**src/rtl/machine_timer.sv**
```systemverilog
// Memory-mapped machine timer: 64-bit mtime/mtimecmp, prescaled tick, msip bit,
// and a one-cycle-latency register read port on the peripheral bus.
module machine_timer #(
    parameter int PRESCALE       = 1,
    parameter int PRESCALE_WIDTH = 16
) (
    input  logic        clock,
    input  logic        reset_n,
    input  logic [2:0]  address,
    input  logic        read_enable,
    input  logic        write_enable,
    input  logic [31:0] write_value,
    output logic [31:0] read_value,
    output logic        read_valid,
    output logic [63:0] mtime,
    output logic [63:0] mtimecmp,
    output logic        timer_interrupt,
    output logic        software_interrupt
);

    localparam logic [PRESCALE_WIDTH-1:0] LP_LAST = PRESCALE_WIDTH'(PRESCALE - 1);

    logic [63:0]               r_mtime;
    logic [63:0]               r_mtimecmp;
    logic                      r_msip;
    logic [PRESCALE_WIDTH-1:0] r_prescale;
    logic                      r_timer_interrupt;
    logic [31:0]               r_read_value;
    logic                      r_read_valid;

    logic                      w_tick;
    logic                      w_wr_mtime_lo;
    logic                      w_wr_mtime_hi;
    logic                      w_wr_cmp_lo;
    logic                      w_wr_cmp_hi;
    logic                      w_wr_msip;
    logic [31:0]               w_read_word;

    assign w_tick        = (r_prescale == LP_LAST);
    assign w_wr_mtime_lo = write_enable && (address == 3'd0);
    assign w_wr_mtime_hi = write_enable && (address == 3'd1);
    assign w_wr_cmp_lo   = write_enable && (address == 3'd2);
    assign w_wr_cmp_hi   = write_enable && (address == 3'd3);
    assign w_wr_msip     = write_enable && (address == 3'd4);

    always_comb begin
        w_read_word = 32'd0;
        case (address)
            3'd0:    w_read_word = r_mtime[31:0];
            3'd1:    w_read_word = r_mtime[63:32];
            3'd2:    w_read_word = r_mtimecmp[31:0];
            3'd3:    w_read_word = r_mtimecmp[63:32];
            3'd4:    w_read_word = {31'd0, r_msip};
            default: w_read_word = 32'd0;
        endcase
    end

    // A software write to either mtime half wins over the tick and restarts the prescaler.
    always_ff @(posedge clock or negedge reset_n) begin
        if (!reset_n) begin
            r_mtime    <= 64'd0;
            r_prescale <= '0;
        end else if (w_wr_mtime_lo) begin
            r_mtime    <= {r_mtime[63:32], write_value};
            r_prescale <= '0;
        end else if (w_wr_mtime_hi) begin
            r_mtime    <= {write_value, r_mtime[31:0]};
            r_prescale <= '0;
        end else if (w_tick) begin
            r_mtime    <= r_mtime + 64'd1;
            r_prescale <= '0;
        end else begin
            r_prescale <= r_prescale + PRESCALE_WIDTH'(1);
        end
    end

    always_ff @(posedge clock or negedge reset_n) begin
        if (!reset_n) begin
            r_mtimecmp <= 64'hFFFF_FFFF_FFFF_FFFF;
            r_msip     <= 1'b0;
        end else begin
            if (w_wr_cmp_lo) r_mtimecmp[31:0]  <= write_value;
            if (w_wr_cmp_hi) r_mtimecmp[63:32] <= write_value;
            if (w_wr_msip)   r_msip            <= write_value[0];
        end
    end

    // Compare uses pre-edge values, so the interrupt lags the condition by one cycle.
    always_ff @(posedge clock or negedge reset_n) begin
        if (!reset_n) begin
            r_timer_interrupt <= 1'b0;
            r_read_value      <= 32'd0;
            r_read_valid      <= 1'b0;
        end else begin
            r_timer_interrupt <= (r_mtime >= r_mtimecmp);
            r_read_valid      <= read_enable;
            if (read_enable) r_read_value <= w_read_word;
        end
    end

    assign read_value         = r_read_value;
    assign read_valid         = r_read_valid;
    assign mtime              = r_mtime;
    assign mtimecmp           = r_mtimecmp;
    assign timer_interrupt    = r_timer_interrupt;
    assign software_interrupt = r_msip;

endmodule
```
**config.mk**
```make
export PLATFORM = asap7
export DESIGN_NAME = machine_timer
export DESIGN_NICKNAME = d
export VERILOG_FILES = /design/src/rtl/machine_timer.sv
export SDC_FILE = /design/constraint.sdc
export NUM_CORES = 1
export LEC_CHECK = 0
export ABC_AREA = 1
export BUFFER_PORTS_ARGS = -buffer_cell BUFx2_ASAP7_75t_R
export CAP_MARGIN = 20
export CELL_PAD_IN_SITES_DETAIL_PLACEMENT = 1
export CELL_PAD_IN_SITES_GLOBAL_PLACEMENT = 2
export CORE_MARGIN = 0.5
export CORE_UTILIZATION = 35
export CORNER = WC
export DETAILED_ROUTE_END_ITERATION = 7
export PLACE_DENSITY = 0.82
export SLEW_MARGIN = 10
export SYNTH_ARGS = -nofsm -noshare
export SYNTH_HDL_FRONTEND = slang
export SYNTH_SLANG_ARGS = --single-unit
```
**constraint.sdc**
```tcl
# times in ps, capacitances in fF
create_clock -name clock -period 485 [get_ports clock]
set_clock_uncertainty 5 [all_clocks]
set_input_delay 97 -clock clock [delete_from_list [all_inputs] [get_ports clock]]
set_output_delay 97 -clock clock [all_outputs]
set_load 10 [all_outputs]
```
# ---- Word level (Yosys, flattened, before mapping)
# Cells that the tools add are included.
dict set report totals {
  reg_bits 179
  inputBits 39
  output_inout_bits 163
  word_cells 36
}
dict set report op_classes {
  n_addsub 2
  magnitude_cmp 1
  n_eq_ne 5
  n_mux 7
  bitwise 1
  n_reduce_logical 11
}
# op count
set op_table {}
lappend op_table {{$pmux W32 S5} 1}
lappend op_table {{$mux W64} 2}
lappend op_table {{$add A64 B1 Y64 const B} 1}
lappend op_table {{$ge A64 B64 Y1} 1}
lappend op_table {{$mux W16} 3}
lappend op_table {{$mux W32} 1}
lappend op_table {{$add A16 B1 Y16 const B} 1}
lappend op_table {{$logic_not A16 Y1} 1}
lappend op_table {{$eq A3 B2 Y1 const B} 2}
lappend op_table {{$logic_and A1 B1 Y1} 5}
lappend op_table {{$reduce_and A2 Y1} 2}
lappend op_table {{$reduce_bool A2 Y1} 2}
lappend op_table {{$eq A3 B1 Y1 const B} 1}
lappend op_table {{$eq A3 B3 Y1 const B} 1}
lappend op_table {{$logic_not A3 Y1} 1}
lappend op_table {{$ne A2 B2 Y1 const B} 1}
lappend op_table {{$not A1 Y1} 1}

# ---- Logic depth before layout (Yosys ltp)
dict set report logic_depth {
  ltp_word 4
  ltp_mapped 12
  ltp_nobuf 11
}

# ---- Worst setup path before layout
# No wires, ideal clock.
dict set report synth_path {
  path_type {flip-flop to flip-flop}
  start {register r_mtime[4] (netlist: mtime[4])}
  end {register r_mtime[49] (netlist: mtime[49])}
  setup_ps 37.1
  arrival_time_ps 467.7
  required_time_ps 442.9
  setup_slack_ps -24.7
  stages_incl_launch_ff 10
  n_path_buf 0
  period_less_slack_ps 509.7
  path_cell_list {DFFASRHQNx1 > INVx2 > NAND3x1 > NOR2x2 > NAND2x2 > NOR2x2 > NAND3x2 > AO21x1 > NAND2x1 > OAI21x1}
}
dict set report synth_via {
  elab_chain_cells 3
}
# item line
set synth_lines {}
lappend synth_lines {{start, declared} 23} ;# logic [63:0] r_mtime;
lappend synth_lines {{start signal, assigned} 64} ;# r_mtime <= {r_mtime[63:32], write_value};
lappend synth_lines {{start signal, assigned} 67} ;# r_mtime <= {write_value, r_mtime[31:0]};
lappend synth_lines {{start signal, assigned} 70} ;# r_mtime <= r_mtime + 64'd1;
lappend synth_lines {{$add A64 B1 Y64} 70}
lappend synth_lines {{$mux W64} 69} ;# end else if (w_tick) begin
lappend synth_lines {{$mux W64} 66} ;# end else if (w_wr_mtime_hi) begin
# Every way passes these cells. The select of a mux whose other input is x is not followed.
# A chain may end at the register's enable or synchronous reset.

# ---- Worst setup path after layout
dict set report layout_path {
  start {register r_mtime[5] (netlist: mtime[5])}
  end {register r_mtime[59] (netlist: mtime[59])}
}
# The elaborated chain is that of the path after synthesis.

==> results.md <==
- The die covers 592 µm².
- The routed layout has 16609 vias.
- The share of the Yosys chip area taken by registers is 0.356.
- The final reports fail on negative setup slack.
- The critical path is of the reg -> reg type.
- Traced cell by cell, the critical path runs through NOR2x2 -> NAND2x2 -> NOR2x2 -> NAND2x2 -> INVx3 -> NAND2x2 -> NOR2x2 -> NAND2x2 -> OR2x2 -> AOI21x1 -> OAI21x1.
- The die outline width is roughly 24 µm.
- The worst register-to-register path ends at mtime[59].
- Before antenna repair, the detailed router went through 4 iterations.
- The site row count is 86.
- Once placement completed, the tool counted placed cells totaling 2150.
- In this run the worst setup path begins at mtime[5].
- Following the worst setup path forward leads to its endpoint at mtime[59].
- Synthesis produced a netlist whose cell count is approximately 1500.
- Setup repair after global routing could not meet its margin everywhere.
- In the layout the commonest cells are BUFx2_ASAP7_75t_R (332), INVx1_ASAP7_75t_R (216), AO21x1_ASAP7_75t_R (187).
- The average instance area after synthesis is 0.126 µm².
- The region available for standard cell placement spans 540 µm².
- The clock-pin slew on the worst setup and hold paths is 20 ps.
- Buffers placed on the I/O ports in this run total 201.
- STA puts the critical path data arrival time at 564 ps.
- The overall routed net length is 6280 µm.
- Dividing the detail-routed wire length by the instance count gives 2.82 µm.
- The standard cell area after detailed placement is 225 µm².
- Entering global routing, the biggest net connects 58 pins.
- The weighted congestion reported at the end of routability-driven placement is 0.609.
- The later-pin clock latency in the skew report is 129 ps.
- In this run the worst hold path is classified as in -> async.
- Leaving out fill and tap cells, the most frequent cell in the layout is BUFx2_ASAP7_75t_R.
- Among all flip-flop cells after synthesis, the most frequent one is DFFASRHQNx1_ASAP7_75t_R.
- The remaining design rule violation count is 0.
- The area of the mapped netlist is approximately 190 µm².
- The max-slew violation count is 0.
- The root buffer cell chosen for the clock tree is BUFx8_ASAP7_75t_R.
- The total inserted antenna cells is 0.
- The master of the slowest instance on the critical path is DFFASRHQNx1_ASAP7_75t_R.
- The cell occurring most often along the worst timing path is NAND2x2_ASAP7_75t_R.
- Summing all non-filler instances in the final layout gives an area of approximately 240 µm².
- For this design the ratio of total power to cell area is 7180 nW/µm².
- The worst register-to-register path has a depth of 11.
- The share of the cycle needed by the critical path after routing is 1.00.
- The final antenna-violating net count is 0.
- The detail-routed via count per cell is 7.44.
- The critical path capture point type is a flop.
- Summed over all cells, the static leakage comes to 2.57 µW.
- Across the run, the number of max-cap violations was 0.
- The violation count after the first detailed-routing iteration is 347.
- The number of H-tree branching levels is 4.
- The run finished, with violations left.
- The overall overflow remaining after global route is 0.
- TritonCTS built the clock tree.
- The post-route worst setup slack is -2.11 ps.
- Across the VDD grid, the largest voltage drop is between 2 and 3 mV.
- Clock tree synthesis found a total of 179 sinks.
- In this run the vertical extent of the chip is 24.3 µm.
- The top achievable clock speed is 2050 MHz.
- The number of global-route vias before repair is 14899.
- The critical path data required time is 562 ps.
- Setup violations remaining at the end of the flow were counted as 2.
- Counting distinct cell types in the post-synthesis netlist gives 42.
- The worst slew margin relative to its limit is 0.364.
- The count of cells in the finished layout, fillers not included, comes to 2231.
- Counting the buffers created by CTS gives 17.
- For flop-to-flop paths, the worst setup slack is -2 ps.
- The longest individual stage delay on the worst path is between 100 and 150 ps.
- The share of cells above drive strength 1 is 0.329.
- The global router's overall resource usage is 0.128.
- For the pin with the worst max-slew slack, the measured transition is 203 ps.
- The worst register-to-register path begins at mtime[5].
- The HPWL after detailed placement is 4870 µm.
- The post-layout minimum cycle time is 487 ps.
- The number of register bits inferred by synthesis is 179.
- The number of buffers between clock root and the deepest sink is 2.
- The async set-or-reset flop fraction in the synthesized netlist is 1.00.
- The wire length of the first global-routing pass is just over 9000 µm.
- The final net count is 2086.
- Along the worst path, the maximum fanout reaches 6.
- The starting utilization of the core area is 0.353.
- The I/O pin total is 202.
- The post-route core utilization is 0.441.
- Relative to the synthesized area, the layout overhead comes to 25.1%.
- The final hold violation count came to 0.
- For this run, the number of Yosys warnings is 1.
- The worst setup path is launched from a flop.
## routing by layer
metal / vias to the layer above / global-route usage / routed length (µm)
M7: - / 0 / 0
M6: 0 / 0 / 0
M5: 0 / 0.0254 / 112
M4: 135 / 0.0325 / 625
M3: 1053 / 0.257 / 3080
M2: 9557 / 0.311 / 2470
M1: 5864 / - / -
## repair_timing
action	CTS	global route
gates cloned	0	0
resized for setup	48	42
pin swaps	0	11
hold endpoints to repair	12	0
hold buffers	1	0
setup buffers	22	27
endpoints found under the setup margin	40	56
## worst min-delay path by stage
| stage | endpoint | startpoint | slack [ps] | cells past startpoint |
|---|---|---|---|---|
| floorplan | mtimecmp[0] | reset_n | 49 | 0 |
| global placement | r_prescale[13] | r_prescale[13] | 89 | 1 |
| detailed placement | r_prescale[13] | r_prescale[13] | 90 | 1 |
| CTS | mtime[10] | write_value[10] | 6 | 3 |
| global route | read_value[6] | reset_n | -1 | 2 |
| finish | read_value[6] | reset_n | 0.8 | 2 |
## kinds of logic (layout without fill, tap and decap cells)
group | Yosys count | after routing | share of synthesized area
other | 1 | 179 | 0.000230
flip-flops | 179 | 179 | 0.356
buffers and inverters | 343 | 708 | 0.0994
XOR/XNOR | 28 | 28 | 0.0236
AND/OR/NAND/NOR | 474 | 474 | 0.240
adder cells (fa/ha/maj) | 20 | 20 | 0.0138
AO/OA/AOI/OAI | 471 | 471 | 0.267
## registers in the layout (all words and copies together) (netlist names)
signal              count
mtime                  64
mtimecmp               64
read_value             32
r_prescale             16
read_valid              1
software_interrupt      1
timer_interrupt         1
## layout make-up
cell class              instances  area, µm²
multi-input cells             993        104
repair buffers                427       34.9
tie cells                     179       7.83
clock inverters                 5      0.452
fillers                      3604        302
well taps                     172       5.02
flip-flops and latches        179       67.9
inverters                     250       11.5
clock buffers                  26       6.69
## critical path: cells and delay by family (launching register included)
kind / cells / cell delay, ps
compound gates: 2 / 36
buf+inv: 1 / 21
flops: 1 / 115
simple gates: 8 / 260
## power by group
group	switching (µW)	internal, µW	leakage (µW)
Clock	150	232	0.150
Sequential	53.5	357	0.395
Combinational	595	321	2.02
## cells in the mapped netlist, types with 10 or more instances
master,number,area share
INVx1_ASAP7_75t_R,232,0.053
AO21x1_ASAP7_75t_R,187,0.086
DFFASRHQNx1_ASAP7_75t_R,179,0.36
NOR2x1_ASAP7_75t_R,170,0.078
NAND2x1_ASAP7_75t_R,125,0.057
BUFx2_ASAP7_75t_R,67,0.026
OA21x2_ASAP7_75t_R,63,0.034
OAI21x1_ASAP7_75t_R,61,0.037
AND3x1_ASAP7_75t_R,57,0.026
AO22x1_ASAP7_75t_R,55,0.038
AOI21x1_ASAP7_75t_R,40,0.024
AND2x2_ASAP7_75t_R,34,0.016
NAND3x1_ASAP7_75t_R,27,0.023
AOI22x1_ASAP7_75t_R,20,0.015
MAJx2_ASAP7_75t_R,20,0.014
XNOR2x2_ASAP7_75t_R,18,0.015
AND4x1_ASAP7_75t_R,16,0.0086
INVx2_ASAP7_75t_R,16,0.0049
BUFx3_ASAP7_75t_R,15,0.0069
AO32x1_ASAP7_75t_R,13,0.0080
OAI22x1_ASAP7_75t_R,13,0.0099
AO221x1_ASAP7_75t_R,11,0.0084
NOR2x2_ASAP7_75t_R,11,0.0084
NAND2x2_ASAP7_75t_R,10,0.0077
## stage by stage
stage	power [µW]	setup slack [ps]	hold slack [ps]	setup TNS, ps
2_1_floorplan	1100	-5.28	49.2	-5.28
3_3_place_gp	1290	9.43	88.7	0
3_5_place_dp	1290	6.51	90.4	0
5_1_grt	1760	-9.38	-1.21	-156
6_report	1710	-2.11	0.813	-2.76
4_1_cts	1700	0.395	5.68	0
Power figures use the tool's default switching activity.
